$ cat src/rtl/bus_arbiter3_pkg.sv
// Shared types, encodings and the round-robin pick used by the three-way bus arbiter.
// The arbiter and its bus mux both import this package.
package bus_arbiter3_pkg;

    typedef enum logic {
        ST_IDLE  = 1'b0,
        ST_GRANT = 1'b1
    } arb_state_e;

    localparam logic [1:0] SEL_A = 2'b00;
    localparam logic [1:0] SEL_B = 2'b01;
    localparam logic [1:0] SEL_C = 2'b10;

    localparam int unsigned IDX_A = 0;
    localparam int unsigned IDX_B = 1;
    localparam int unsigned IDX_C = 2;

    localparam logic [2:0] GNT_NONE = 3'b000;
    localparam logic [2:0] GNT_A    = 3'b001;
    localparam logic [2:0] GNT_B    = 3'b010;
    localparam logic [2:0] GNT_C    = 3'b100;

    // Search starts just after last_gnt (A -> B -> C -> A); excluded requesters never win.
    function automatic logic [2:0] rr_pick(input logic [2:0] req,
                                           input logic [2:0] last_gnt,
                                           input logic [2:0] excl);
        logic [2:0] cand;
        logic [2:0] win;
        cand = req & ~excl;
        win  = GNT_NONE;
        case (last_gnt)
            GNT_A: begin
                if (cand[IDX_B])      win = GNT_B;
                else if (cand[IDX_C]) win = GNT_C;
                else if (cand[IDX_A]) win = GNT_A;
                else                  win = GNT_NONE;
            end
            GNT_B: begin
                if (cand[IDX_C])      win = GNT_C;
                else if (cand[IDX_A]) win = GNT_A;
                else if (cand[IDX_B]) win = GNT_B;
                else                  win = GNT_NONE;
            end
            default: begin
                if (cand[IDX_A])      win = GNT_A;
                else if (cand[IDX_B]) win = GNT_B;
                else if (cand[IDX_C]) win = GNT_C;
                else                  win = GNT_NONE;
            end
        endcase
        return win;
    endfunction

    function automatic logic [1:0] sel_of(input logic [2:0] onehot);
        logic [1:0] s;
        case (onehot)
            GNT_B:   s = SEL_B;
            GNT_C:   s = SEL_C;
            default: s = SEL_A;
        endcase
        return s;
    endfunction

endpackage

$ cat src/rtl/bus_arbiter3_mux3to1.sv
// Three-input bus multiplexer steered by the arbiter's registered select.
module mux3to1
    import bus_arbiter3_pkg::*;
#(
    parameter int W = 32
) (
    input  logic [1:0]   sel,
    input  logic [W-1:0] d0,
    input  logic [W-1:0] d1,
    input  logic [W-1:0] d2,
    output logic [W-1:0] y
);

    // Select 11 never occurs; it falls back to requester A like the idle case.
    always_comb begin
        y = d0;
        case (sel)
            SEL_A:   y = d0;
            SEL_B:   y = d1;
            SEL_C:   y = d2;
            default: y = d0;
        endcase
    end

endmodule

$ cat src/rtl/bus_arbiter3.sv
// Round-robin arbiter for three requesters with a bounded hold time per grant.
// Grant and select are registered; the shared bus is a mux driven by the registered select.
module bus_arbiter3
    import bus_arbiter3_pkg::*;
#(
    parameter int MAX_HOLD = 4,
    parameter int W        = 32
) (
    input  logic         clk,
    input  logic         rst,
    input  logic [2:0]   req,
    input  logic [W-1:0] data_a,
    input  logic [W-1:0] data_b,
    input  logic [W-1:0] data_c,
    output logic [2:0]   gnt,
    output logic [1:0]   sel,
    output logic [W-1:0] bus_data,
    output logic         bus_valid
);

    localparam int CW = (MAX_HOLD > 1) ? $clog2(MAX_HOLD) : 1;
    localparam logic [CW-1:0] HOLD_LAST = CW'(MAX_HOLD - 1);

    arb_state_e    state_r;
    arb_state_e    state_s;
    logic [2:0]    gnt_r;
    logic [2:0]    gnt_s;
    logic [1:0]    sel_r;
    logic          bus_valid_r;
    logic [CW-1:0] hold_cnt_r;
    logic [CW-1:0] hold_s;
    logic [2:0]    last_gnt_r;
    logic [2:0]    last_s;
    logic [2:0]    win_s;
    logic          others_s;
    logic          release_s;

    // Next-state: in IDLE gnt_r is zero, so excluding it leaves every requester eligible.
    always_comb begin
        state_s   = state_r;
        gnt_s     = gnt_r;
        hold_s    = hold_cnt_r;
        last_s    = last_gnt_r;
        win_s     = rr_pick(req, last_gnt_r, gnt_r);
        others_s  = |(req & ~gnt_r);
        release_s = 1'b0;

        case (state_r)
            ST_IDLE: begin
                release_s = 1'b1;
            end
            ST_GRANT: begin
                if (!(|(req & gnt_r))) begin
                    release_s = 1'b1;
                end else if ((hold_cnt_r == HOLD_LAST) && others_s) begin
                    release_s = 1'b1;
                end else begin
                    release_s = 1'b0;
                end
            end
            default: begin
                release_s = 1'b1;
            end
        endcase

        if (release_s) begin
            if (win_s != GNT_NONE) begin
                state_s = ST_GRANT;
                gnt_s   = win_s;
                hold_s  = '0;
                last_s  = win_s;
            end else begin
                state_s = ST_IDLE;
                gnt_s   = GNT_NONE;
                hold_s  = '0;
            end
        end else if (hold_cnt_r != HOLD_LAST) begin
            hold_s = hold_cnt_r + CW'(1);
        end else begin
            hold_s = hold_cnt_r;
        end
    end

    // State and output registers with synchronous reset.
    always_ff @(posedge clk) begin
        if (rst) begin
            state_r     <= ST_IDLE;
            gnt_r       <= GNT_NONE;
            sel_r       <= SEL_A;
            bus_valid_r <= 1'b0;
            hold_cnt_r  <= '0;
            last_gnt_r  <= GNT_C;
        end else begin
            state_r     <= state_s;
            gnt_r       <= gnt_s;
            sel_r       <= sel_of(gnt_s);
            bus_valid_r <= |gnt_s;
            hold_cnt_r  <= hold_s;
            last_gnt_r  <= last_s;
        end
    end

    assign gnt       = gnt_r;
    assign sel       = sel_r;
    assign bus_valid = bus_valid_r;

    mux3to1 #(.W(W)) u_bus_mux (
        .sel (sel_r),
        .d0  (data_a),
        .d1  (data_b),
        .d2  (data_c),
        .y   (bus_data)
    );

endmodule
$ cat config.mk
export PLATFORM = asap7
export DESIGN_NAME = bus_arbiter3
export DESIGN_NICKNAME = d
export VERILOG_FILES = /design/src/rtl/bus_arbiter3_pkg.sv /design/src/rtl/bus_arbiter3_mux3to1.sv /design/src/rtl/bus_arbiter3.sv
export SDC_FILE = /design/constraint.sdc
export NUM_CORES = 1
export LEC_CHECK = 0
export BUFFER_PORTS_ARGS = -buffer_cell BUFx2_ASAP7_75t_R
export CAP_MARGIN = 20
export CORE_MARGIN = 1
export CORE_UTILIZATION = 47
export CORNER = BC
export CTS_BUF_LIST = BUFx8_ASAP7_75t_R
export DETAILED_ROUTE_END_ITERATION = 12
export HOLD_SLACK_MARGIN = 10.0
export PLACE_DENSITY_LB_ADDON = 0.05
export SYNTH_ARGS = -nofsm -noshare
export SYNTH_HDL_FRONTEND = slang
export SYNTH_HIERARCHICAL = 1
export SYNTH_MINIMUM_KEEP_SIZE = 0
export SYNTH_SLANG_ARGS = --single-unit
$ cat constraint.sdc
# times in ps, capacitances in fF
create_clock -name clk -period 220 [get_ports clk]
set_clock_uncertainty 5 [all_clocks]
set_input_delay 33 -clock clk [delete_from_list [all_inputs] [get_ports clk]]
set_output_delay 33 -clock clk [all_outputs]
set_load 2 [all_outputs]
* Yosys cells after proc, flatten, opt, wreduce, memory -nomap -nowiden
Cells that the tools add are included.
Storage, ports and cells: register bits 12, input port bits 101, word-level logic and storage cells 44
Operators by class: add/subtract/negate cells 1, equality and inequality tests 8, mux-type cells 18, bitwise logic cells 4, reductions and logical operators 7
Operators with widths (count):
- $pmux W32 S2 | 1
- $mux W3 | 8
- $reduce_or A3 Y1 | 3
- $and A3 B3 Y3 | 2
- $eq A3 B2 Y1 const B | 2
- $pmux W3 S2 | 1
- $eq A2 B2 Y1 const B | 2
- $mux W1 | 4
- $mux W2 | 2
- $pmux W2 S2 | 1
- $eq A3 B1 Y1 const B | 1
- $eq A3 B3 Y1 const B | 1
- $not A3 Y3 | 1
- $reduce_bool A3 Y1 | 1
- $add A2 B1 Y2 const B | 1
- $eq A2 B1 Y1 const B | 1
- $ne A2 B2 Y1 const B | 1
- $pmux W1 S2 | 1
- $reduce_and A2 Y1 | 1
- $reduce_or A2 Y1 | 1
- $logic_and A1 B1 Y1 | 1
- $not A1 Y1 | 1

* Logic depth before layout (Yosys ltp)
Gate-level depths: netlist (run 1).
depth in word-level cells 11, mapped depth 6, depth with buffers taken out 5

* By module
The synthesis (run 1) kept the hierarchy.
By module, submodules not included:
- mux3to1 | instances 1, cells each 214, area each 19.960 um^2, seq. area each 0.000 um^2
- bus_arbiter3 | instances 1, cells each 75, area each 9.725 um^2, seq. area each 3.499 um^2

* Worst setup path after synthesis (run 1)
No wires, ideal clock.
kind flip-flop to flip-flop, from register gnt_r[0] (netlist: gnt[0]), to register sel_r[0] (netlist: sel[0]), setup time 15.4 ps, data arrival time 181.9 ps, path slack 17.7 ps, cell stages (with the launch flop) 7, buffers on the path 1, clock period less this slack 202.3 ps, path through DFFHQNx1 > AO222x2 > AND2x4 > OR3x1 > BUFx6f > NAND2x2 > AND5x2
Between the ends: cells in the longest elaborated chain, start to end 11, elaborated cells on any way between the ends 22, classes of those cells eq/ne: 2; mux: 13; bitwise: 3; reduce/logical: 4
Ends and longest elaborated chain:
- start, declared | RTL line bus_arbiter3.sv:26 | logic [2:0] gnt_r;
- start signal, assigned | RTL line bus_arbiter3.sv:95 | gnt_r <= gnt_s;
- $not A3 Y3 | RTL line bus_arbiter3_pkg.sv:29, bus_arbiter3.sv:45
- $and A3 B3 Y3 | RTL line bus_arbiter3_pkg.sv:29, bus_arbiter3.sv:45
- $mux W1 | RTL line bus_arbiter3_pkg.sv:35 | else if (cand[IDX_A]) win = GNT_A;
- $mux W3 | RTL line bus_arbiter3_pkg.sv:34 | else if (cand[IDX_C]) win = GNT_C;
- $mux W3 | RTL line bus_arbiter3_pkg.sv:33 | if (cand[IDX_B]) win = GNT_B;
- $pmux W3 S2 | RTL line bus_arbiter3_pkg.sv:31 | case (last_gnt)
- $reduce_bool A3 Y1 | RTL line bus_arbiter3.sv:67 | if (win_s != GNT_NONE) begin
- $mux W3 | RTL line bus_arbiter3.sv:67
- $mux W3 * | RTL line bus_arbiter3.sv:66 | if (release_s) begin
- $eq A3 B3 Y1 / $eq A3 B2 Y1 (equally long branches) | RTL line bus_arbiter3_pkg.sv:56 | case (onehot)
- $pmux W2 S2 * | RTL line bus_arbiter3_pkg.sv:56
- end signal, assigned | RTL line bus_arbiter3.sv:96 | sel_r <= sel_of(gnt_s);
- end, declared | RTL line bus_arbiter3.sv:28 | logic [1:0] sel_r;
Mark *: on every way between the ends. The rest lies on a longest branch, timed or not. A chain may end at the register's enable or synchronous reset.

* Worst setup path in the final report (run 1)
from register sel_r[0] (netlist: sel[0]), to output bus_data[24]
Between the ends: cells in the longest elaborated chain, start to end 2, elaborated cells on any way between the ends 3, classes of those cells eq/ne: 2; mux: 1
Ends and longest elaborated chain:
- $eq A2 B2 Y1 / $eq A2 B1 Y1 (equally long branches) | RTL line bus_arbiter3_mux3to1.sv:17 | case (sel)
- $pmux W32 S2 * | RTL line bus_arbiter3_mux3to1.sv:17
- end, declared | RTL line bus_arbiter3.sv:17 | output logic [W-1:0] bus_data,
Marked as above.

==> results of run 1 <==
## metal layers
metal  up-vias  part of all wire [%]  GRT usage [%]
M1        1242                     -              -
M2        1425                    35          18.43
M3         198                    43          16.63
M4          92                   9.6          2.523
M5           0                    12          5.436
M6           0                     0              0
M7           -                     0              0
## kinds of logic (layout without fill, tap and decap cells)
logic type / Yosys count / after routing / share of synthesized area [%]
flops: 12 / 12 / 11.79
xor+xnor: 1 / 1 / 0.5403
simple gates: 90 / 90 / 27.85
buf+inv: 70 / 202 / 16.50
compound gates: 116 / 116 / 43.32
## cells in the final DEF, fill, tap and decap left out, drive strengths merged
cell | netlist | routed
DFFHQN | 12 | 12
AO32 | 2 | 2
AOI21 | 34 | 34
AND2 | 7 | 7
NOR2 | 34 | 34
AND4 | 3 | 3
AND3 | 2 | 2
AOI211 | 2 | 2
XOR2 | 1 | 1
AO21 | 37 | 37
OR4 | 1 | 1
INV | 48 | 48
NAND2 | 41 | 41
AND5 | 1 | 1
BUF | 22 | 154
OA31 | 1 | 1
OA211 | 34 | 34
OA222 | 1 | 1
AO221 | 1 | 1
OA21 | 2 | 2
OR3 | 1 | 1
AO222 | 2 | 2
## sequential cells by signal, indices dropped and copies added, names as in the netlist
name and flops:
gnt 3, last_gnt_r 3, hold_cnt_r 2, sel 2, bus_valid 1, state_r 1
## layout make-up
class / count / area, um^2 / share of cell area (%)
clock buffer: 4 / 0.6998 / 1.715
inverter: 48 / 2.172 / 5.323
multi-input combinational: 207 / 21.29 / 52.16
sequential: 12 / 3.499 / 8.574
tap: 58 / 1.691 / 4.144
timing repair buffer: 150 / 11.46 / 28.08
## cells in the mapped netlist
cell	n
AND2x2	6
AND2x4	1
AND3x1	2
AND4x1	3
AND5x2	1
AO21x1	37
AO221x2	1
AO222x2	2
AO32x1	2
AOI211x1	2
AOI21x1	34
BUFx12f	4
BUFx2	11
BUFx3	1
BUFx4f	2
BUFx6f	4
DFFHQNx1	12
INVx1	47
INVx4	1
NAND2x1	40
NAND2x2	1
NOR2x1	34
OA211x2	34
OA21x2	2
OA222x2	1
OA31x2	1
OR3x1	1
OR4x2	1
XOR2x2	1
## metrics by stage
| stage | setup slack [ps] | area (um^2) | instances | total power [mW] | utilization (%) |
|---|---|---|---|---|---|
| floorplan | 17.71 | 29.68 | 289 | 0.3711 | - |
| detailed placement | 15.69 | 39.82 | 473 | 0.4578 | 64.50 |
| global route | 0.5019 | 40.81 | 479 | 0.5909 | 66.11 |
| finish | 1.717 | 40.81 | 479 | 0.5701 | 66.11 |
| global placement | 16.30 | 39.82 | 473 | 0.4555 | 64.50 |
| CTS | 5.634 | 40.79 | 479 | 0.5735 | 66.08 |
## final timing paths
| path | end | start | slack [ps] | cells past startpoint |
|---|---|---|---|---|
| worst min-delay path | last_gnt_r[1] | rst | 18 | 3 |
| worst min register to register | last_gnt_r[0] | last_gnt_r[0] | 42 | 1 |
| worst max register to register | last_gnt_r[0] | gnt[2] | 21 | 6 |
| worst max-delay path | bus_data[24] | sel[0] | 2 | 6 |
## repair_timing
item | CTS | global route
resized for setup | 2 | 1
setup buffers | 1 | 0
hold buffers | 1 | 0
endpoints found under the setup margin | 23 | 19
hold endpoints to repair | 2 | 0
## power groups by stage
stage	logic (mW)	registers, mW	clock network [mW]
floorplan	0.267	0.104	0
global placement	0.351	0.104	0
detailed placement	0.354	0.104	0
CTS	0.358	0.102	0.113
global route	0.372	0.103	0.116
finish	0.356	0.102	0.112
## worst max-delay path, delay by kind of cell (launching register included)
| family | cells | cell delay [ps] |
|---|---|---|
| AND/OR/NAND/NOR | 1 | 8 |
| flip-flops | 1 | 39 |
| buffers and inverters | 3 | 57 |
| AO/OA/AOI/OAI | 2 | 35 |
==> impl_metrics.csv, run 1 <==
group,metric,value,unit
worst_hold_path,hold_class,"in -> reg",
worst_setup_path,worstSetupPathType,"reg -> out",
placement,place_hpwl,606.9,um
detailed_routing,num_vias,2957,
floorplanning,ios,139,
global_route,grt_max_degree,34,
worst_setup_path,cp.required,182,ps
sta,final-setup-viol-count,0,
layout,diodes,0,
floorplanning,rows,29,
detailed_routing,drc,0,
synth,synth.area.top_cells,"AOI21x1 13%, OA211x2 13%, DFFHQNx1 12%, NAND2x1 12%, AO21x1 11%",
global_route,grt_pass1_vias,2818,
run_status,status,"finished, final reports clean",
detailed_routing,m4WireLength,71,um
detailed_routing,vias_per_cell,6.173,
synth,synth_top_area_share,13.36,%
sta,finalCriticalPeriod,218.3,ps
sta,final_max_slew_viol_count,0,
placement,routabilityCongestion,0.5178,
clock_network,clk_pin_slew,9,ps
power,p_sw,211.1,uW
synth,avgSynthCellArea,0.1027,um^2
sta,tightest_slew,92.68,ps
synth,synth_cell_types,29,
sta,finalCritPeriodShare,99.22,%
detailed_routing,wl_per_cell,1.547,um
global_route,track_usage,8.778,%
power,p_leak,23.99,nW
synth,synth_seq_area_share,11.79,%
sta,rsz0062_at_grt,"no",
sta,holdWs,18.36,ps
sta,setup-tns-final,0,ps
worst_setup_path,end_kind,"output port",
clock_network,cts-root-buf,"BUFx8",
floorplanning,die_area,98.94,um^2
power,peakVddDrop,0.003556,V
run,max-cap-violations,0,
synth,ys.warnings.count,33,
layout,layout-area-overhead-vs-synth,37.47,%
floorplanning,die_height,9.947,um
clock_network,htreeDepth,1,
layout,num-fill-cells,411,
floorplanning,coreArea,61.73,um^2
worst_setup_path,crit_fanout,32,
worst_setup_path,slowest_delay,39,ps
global_route,overflow,0,
sta,clock.fmax,4.581,GHz
power,powerDensity,13970,nW/um^2
detailed_routing,route.m3.wl,322,um
synth,syn_inst,289,
detailed_routing,wl_m2,261,um
sta,maxSlewHeadroom,71.04,%
detailed_routing,drt_iter0_drc,59,
global_route,grt_pass1_wl,1157,um
clock_network,cts_sinks,12,
power,p_comb_share,62.5,%
synth,syn_area,29.69,um^2
power,power_frac_clock,19.6,%
synth,syn_nets,390,
clock_network,cts_buffers,3,
clock_network,insertion_delay,32,ps
worst_setup_path,cp_cell_sequence,"INVx3 -> BUFx10 -> NAND2x1 -> OA211x2 -> AOI21x1 -> BUFx2",
power,seqPwrFrac,17.9,%
worst_setup_path,arrival,180,ps
floorplanning,die_w,9.947,um
clock_network,clockBufferDepth,2,
clock_network,cts_tree,"done",
synth,yosys.area.top_type,"AOI21x1",
layout,drive_gt1_share,49.41,%
placement,port-buffer-count,138,
floorplanning,start_util,48.09,%
synth,yosys_register_bits,12,
power,intPower,359.0,uW
sta,finalHoldViolations,0,
detailed_routing,drtPass1Iterations,4,
detailed_routing,routed_wl,741,um
worst_setup_path,cp-start-kind,"register",
power,switching_share,37.03,%
detailed_routing,ant_nets,0,
layout,nets,523,
worst_setup_path,worst_path_max_delay_cell,"DFFHQNx1",
No activity file was read; power rests on OpenSTA's default activity.
==> run 2: changes to the inputs <==
ABC_AREA = 1   (was unset)
ABC_CLOCK_PERIOD_IN_PS = 220   (was unset)
HOLD_SLACK_MARGIN = unset   (was 10.0)
==> run 2 against run 1 <==
Net effect: final area is 3.3% higher; area after synthesis about the same; global-route usage decreased by 0.36 points; flip-flop and latch count unchanged; sequential share of layout area fell by 0.28 points; count of clock-buffer cells in the layout down 1; core utilization up 2.2 points; setup slack better by 5.4 ps; clock power shrank 21%; non-clock buffer count is 2 higher; maximum frequency rose by 2.6%; largest cell class unchanged.
==> impl_metrics.csv, run 2 <==
group,metric,value,unit
synth,syn_area,29.71,um^2
synth,synth-xor-area-share,0.5397,%
worst_setup_path,cp.required,182,ps
synth,synth_comb_area_leader,"simple AND/OR/NAND/NOR gates",
sta,rsz0062_at_grt,"no",
worst_setup_path,cp_cell_sequence,"INVx2 -> XNOR2x2 -> BUFx3 -> NAND2x1 -> NAND2x1 -> BUFx2",
clock_network,clockBufferDepth,2,
power,peakVddDrop,0.003132,V
synth,synthSimpleGateAreaFrac,62.71,%
clock_network,clk_pin_slew,8,ps
clock_network,cts_buffers,3,
detailed_routing,drt_iter0_drc,14,
synth,yosysMostFrequentCell,"NOR2x1",
layout,diodes,0,
sta,final-setup-viol-count,0,
floorplanning,die_height,9.951,um
sta,finalCritPeriodShare,96.75,%
sta,maxSlewHeadroom,82.26,%
worst_setup_path,worstSetupPathType,"reg -> out",
detailed_routing,drtPass1Iterations,3,
global_route,m3_usage,15.24,%
clock_network,cts_sinks,12,
global_route,m4_usage,2.357,%
synth,synth_compound_area_share,6.869,%
power,power,551.3,uW
synth,async_flop_share,0,%
detailed_routing,drc,0,
global_route,use_m2,17.88,%
clock_network,cts_tree,"done",
global_route,grt_max_degree,25,
detailed_routing,vias_per_cell,5.144,
synth,yosys.area.top_type,"NOR2x1",
global_route,overflow,0,
clock_network,cts-root-buf,"BUFx8",
floorplanning,ios,139,
layout,final_cell_mix,"138 x BUFx2, 105 x NOR2x1, 82 x NAND2x1, 79 x INVx1, 12 x DFFHQNx1",
clock_network,htreeDepth,1,
clock_network,hold_buffers,0,
synth,syn_inst,329,
detailed_routing,routed_wl,687,um
detailed_routing,wl_per_cell,1.289,um
placement,place_hpwl,611.6,um
floorplanning,start_util,48.13,%
worst_setup_path,worst_path_max_delay_cell,"DFFHQNx1",
synth,syn_nets,430,
worst_setup_path,cp-start-kind,"register",
detailed_routing,num_vias,2742,
worst_setup_path,crit_path_frequent_cell,"NAND2x1",
global_route,track_usage,8.418,%
synth,avgSynthCellArea,0.09032,um^2
global_route,grt_pass1_wl,1102,um
layout,nets,578,
floorplanning,rows,29,
clock_network,insertion_delay,32,ps
synth,synth_cell_types,19,
floorplanning,coreArea,61.73,um^2
sta,tightest_slew,56.76,ps
worst_setup_path,slowest_delay,37,ps
synth,synth_top_area_share,30.91,%
floorplanning,die_area,99.02,um^2
detailed_routing,ant_nets,0,
sta,finalHoldViolations,0,
worst_setup_path,end_kind,"output port",
sta,finalCriticalPeriod,212.8,ps
placement,routabilityCongestion,0.5272,
synth,ys.flop_type,"DFFHQNx1",
layout,drive_gt1_share,36.63,%
worst_setup_path,arrival,175,ps
synth,synth_seq_area_share,11.78,%
sta,setup-tns-final,0,ps
synth,yosys_register_bits,12,
synth,ys.warnings.count,33,
sta,clock.fmax,4.698,GHz
global_route,grt_pass1_vias,2769,
sta,final_max_slew_viol_count,0,
synth,synth.area.top_cells,"NOR2x1 31%, NAND2x1 24%, INVx1 12%, DFFHQNx1 12%, NAND3x1 4.3%",
worst_setup_path,cp-startpoint,"sel[0]",
layout,layout-area-overhead-vs-synth,41.90,%
worst_hold_path,hold_class,"in -> reg",
floorplanning,die_w,9.951,um
placement,port-buffer-count,138,
power,p_leak,26.75,nW
worst_hold_path,hp-start,"rst",
layout,final_common_cell,"BUFx2",
global_route,grt-busiest-layer,"M2",
run,max-cap-violations,0,
worst_setup_path,crit_fanout,6,
run_status,status,"finished, final reports clean",
power,powerDensity,13080,nW/um^2
synth,synth_fa_ha_area_share,0,%
worst_setup_path,reg2reg_from,"gnt[0]",
synth,synthTopCellsByCount,"105 x NOR2x1, 82 x NAND2x1, 81 x INVx1, 12 x DFFHQNx1, 8 x NAND3x1",
[run 2: area by class of cell]
type / instances / area [um^2]
timing repair buffer: 152 / 11.78
tap: 58 / 1.691
fill: 422 / 19.57
multi-input combinational: 223 / 20.83
clock buffer: 3 / 0.5249
sequential: 12 / 3.499
inverter: 85 / 3.835
[run 2: critical path: cells and delay by family, from the launching register on]
family        cells  cell delay, ps
xor+xnor          1              36
buf+inv           3              52
flops             1              37
simple gates      2              17
[run 2: worst paths after layout]
kind | end | slack [ps] | cells past startpoint
max reg2reg | sel[1] | 25 | 8
max | bus_data[26] | 7 | 6
min | last_gnt_r[0] | 7 | 2
min reg2reg | hold_cnt_r[0] | 47 | 1
[run 2: power by group]
part	leakage, nW	internal [mW]	switching, mW
Combinational	24.4	0.160	0.194
Clock	0.457	0.0616	0.0270
Sequential	1.92	0.0965	0.0119
Total	26.7	0.319	0.233
[run 2: routing by layer]
layer	wire length (um)	part of all wire, %
M3	280	41
M2	251	37
M4	67	9.8
M7	0	0
M5	87	13
M6	0	0
[run 2: timing repair]
action	4_1_cts	5_1_grt
endpoints found under the setup margin	30	30
resized for setup	3	4
setup buffers	2	1
pin swaps	2	1
[run 2: stage by stage]
step	utilization (%)	worst slack, ps	cells	instance area (um^2)	hold slack (ps)
2_1_floorplan	-	29.26	329	29.71	22.73
3_3_place_gp	66.65	24.22	527	41.14	40.62
3_5_place_dp	66.65	20.97	527	41.14	40.54
4_1_cts	67.90	1.654	532	41.92	6.579
5_1_grt	68.30	0.9106	533	42.17	8.263
6_report	68.30	7.156	533	42.17	6.771
[run 2: kinds of logic after synthesis]
family | Yosys count
simple gates | 203
buf+inv | 94
compound gates | 19
flops | 12
xor+xnor | 1
==> run 3: changes to the inputs <==
GPL_TIMING_DRIVEN = 0   (was unset)
==> run 3 against run 2 <==
Net effect: combinational power shrank 1%; critical path type unchanged; largest power group unchanged; wire length shrank 4.5%; sequential share of layout area is essentially flat; first-iteration DRC count grew 43%.
==> impl_metrics.csv, run 3 (synthesized netlist as in run 2, its figures left out) <==
group,metric,value,unit
sta,finalHoldViolations,0,
worst_setup_path,cp-start-kind,"register",
worst_setup_path,cp.required,182,ps
run_status,status,"finished, final reports clean",
clock_network,cts_tree,"done",
layout,final_common_cell,"BUFx2",
sta,final-setup-viol-count,0,
sta,setup-tns-final,0,ps
layout,fin_cells,530,
worst_setup_path,crit_fanout,10,
worst_setup_path,reg2reg_from,"gnt[2]",
clock_network,htreeDepth,1,
worst_setup_path,critPathTopFamily,"buffers and inverters",
clock_network,clk_pin_slew,9,ps
floorplanning,start_util,48.13,%
detailed_routing,wl_per_cell,1.238,um
power,power,569.0,uW
detailed_routing,drc,0,
placement,port-buffer-count,138,
clock_network,insertion_delay,32,ps
detailed_routing,drt_iter0_drc,20,
clock_network,cts_buffers,3,
clock_network,cts_sinks,12,
detailed_routing,vias_per_cell,5.015,
worst_setup_path,worst_r2r_path_depth,8,
global_route,grt_pass1_wl,1041,um
worst_setup_path,cp_num_buf_inv,4,
global_route,grt_max_degree,11,
placement,placed_cells,525,
sta,finalCriticalPeriod,214.1,ps
worst_setup_path,worstSetupPathType,"reg -> out",
sta,tightest_slew,69.12,ps
power,p_leak,27.36,nW
worst_hold_path,hold_depth,2,
run,max-cap-violations,0,
layout,drive_gt1_share,36.44,%
worst_setup_path,cp_cell_sequence,"INVx2 -> INVx2 -> NAND2x2 -> BUFx4f -> NOR2x1 -> NOR2x1 -> NAND2x1 -> BUFx2",
global_route,overflow,0,
sta,holdWs,5.997,ps
layout,diodes,0,
worst_setup_path,arrival,176,ps
detailed_routing,route.m3.wl,268,um
detailed_routing,num_vias,2658,
worst_hold_path,hold_end,"last_gnt_r[0]",
worst_setup_path,r2r-end,"sel[0]",
sta,maxSlewHeadroom,78.40,%
power,powerDensity,13430,nW/um^2
layout,final_cell_mix,"138 x BUFx2, 105 x NOR2x1, 81 x NAND2x1, 79 x INVx1, 12 x DFFHQNx1",
layout,nets,574,
detailed_routing,wl_m2,233,um
placement,routabilityCongestion,0.5195,
placement,detailed_place.area,41.47,um^2
layout,layout-area-overhead-vs-synth,42.59,%
sta,final_max_slew_viol_count,0,
detailed_routing,drtPass1Iterations,2,
clock_network,hold_buffers,0,
floorplanning,rows,29,
floorplanning,ios,139,
sta,finalCritPeriodShare,97.32,%
floorplanning,die_height,9.951,um
clock_network,cts-root-buf,"BUFx8",
worst_hold_path,hp-start,"rst",
sta,layout_setup_ws,5.903,ps
detailed_routing,ant_nets,0,
sta,clock.fmax,4.671,GHz
layout,finish.utilization,68.63,%
floorplanning,die_w,9.951,um
worst_hold_path,hold_class,"in -> reg",
power,peakVddDrop,0.003975,V
sta,rsz0062_at_grt,"yes",
global_route,track_usage,8.095,%
detailed_routing,routed_wl,656,um
worst_setup_path,worst_path_max_delay_cell,"DFFHQNx1",
placement,place_ws,14.60,ps
layout,design_area,42.37,um^2
detailed_routing,m4WireLength,68,um
placement,place_hpwl,582.2,um
floorplanning,coreArea,61.73,um^2
worst_setup_path,end_kind,"output port",
floorplanning,die_area,99.02,um^2
worst_setup_path,slowest_delay,37,ps
clock_network,clockBufferDepth,2,
global_route,grt_pass1_vias,2601,
worst_setup_path,r2r_setup_slack,19,ps
## run 3: cell types whose count changed in the layout (fill, tap and decap cells not counted), sizes merged
cell and change:
BUF -3
## run 3: metal layers
metal	up-vias	track usage, %	part of all wire, %
M1	1207	-	-
M2	1197	15.95	36
M3	169	14.83	41
M4	85	3.350	10
M5	0	5.867	13
M6	0	0	0
M7	-	0	0
## run 3: worst max-delay path by stage
stage / start / to / slack (ps) / depth (start not counted)
2_1_floorplan: gnt[2] / sel[0] / 29 / 8
3_3_place_gp: gnt[2] / sel[1] / 16 / 8
3_5_place_dp: gnt[2] / sel[1] / 15 / 8
4_1_cts: sel[0] / bus_data[12] / 2 / 6
5_1_grt: sel[1] / bus_data[2] / -0.1 / 8
6_report: sel[1] / bus_data[21] / 6 / 8
## run 3: layout make-up
type                            count  area [um^2]
Multi-Input combinational cell    223        20.89
Fill cell                         426        19.36
Timing Repair Buffer              139        10.15
Inverter                           85        3.835
Sequential cell                    12        3.499
Tap cell                           58        1.691
Buffer                              9        1.604
Clock buffer                        4       0.6998
## run 3: what timing repair did
item / in CTS / in global routing
gates resized for setup: 1 / 3
cloned: 0 / 0
endpoints found under the setup margin: 3 / 31
pin swaps: 1 / 1
setup buffers: 1 / 0
## run 3: power breakdown
part	switching (mW)	internal (mW)	total, mW
registers	0.0125	0.0964	0.109
clock network	0.0292	0.0818	0.111
logic	0.191	0.158	0.349
## run 3: worst register-to-register path, stage delays in order (launching register included)
cell      delay (ps)
DFFHQNx1          49
NAND2x1           17
NAND2x1           21
OAI21x1           26
NAND2x2           28
NAND2x1           11
NAND2x1           18
NAND2x1           11
NOR2x1             8
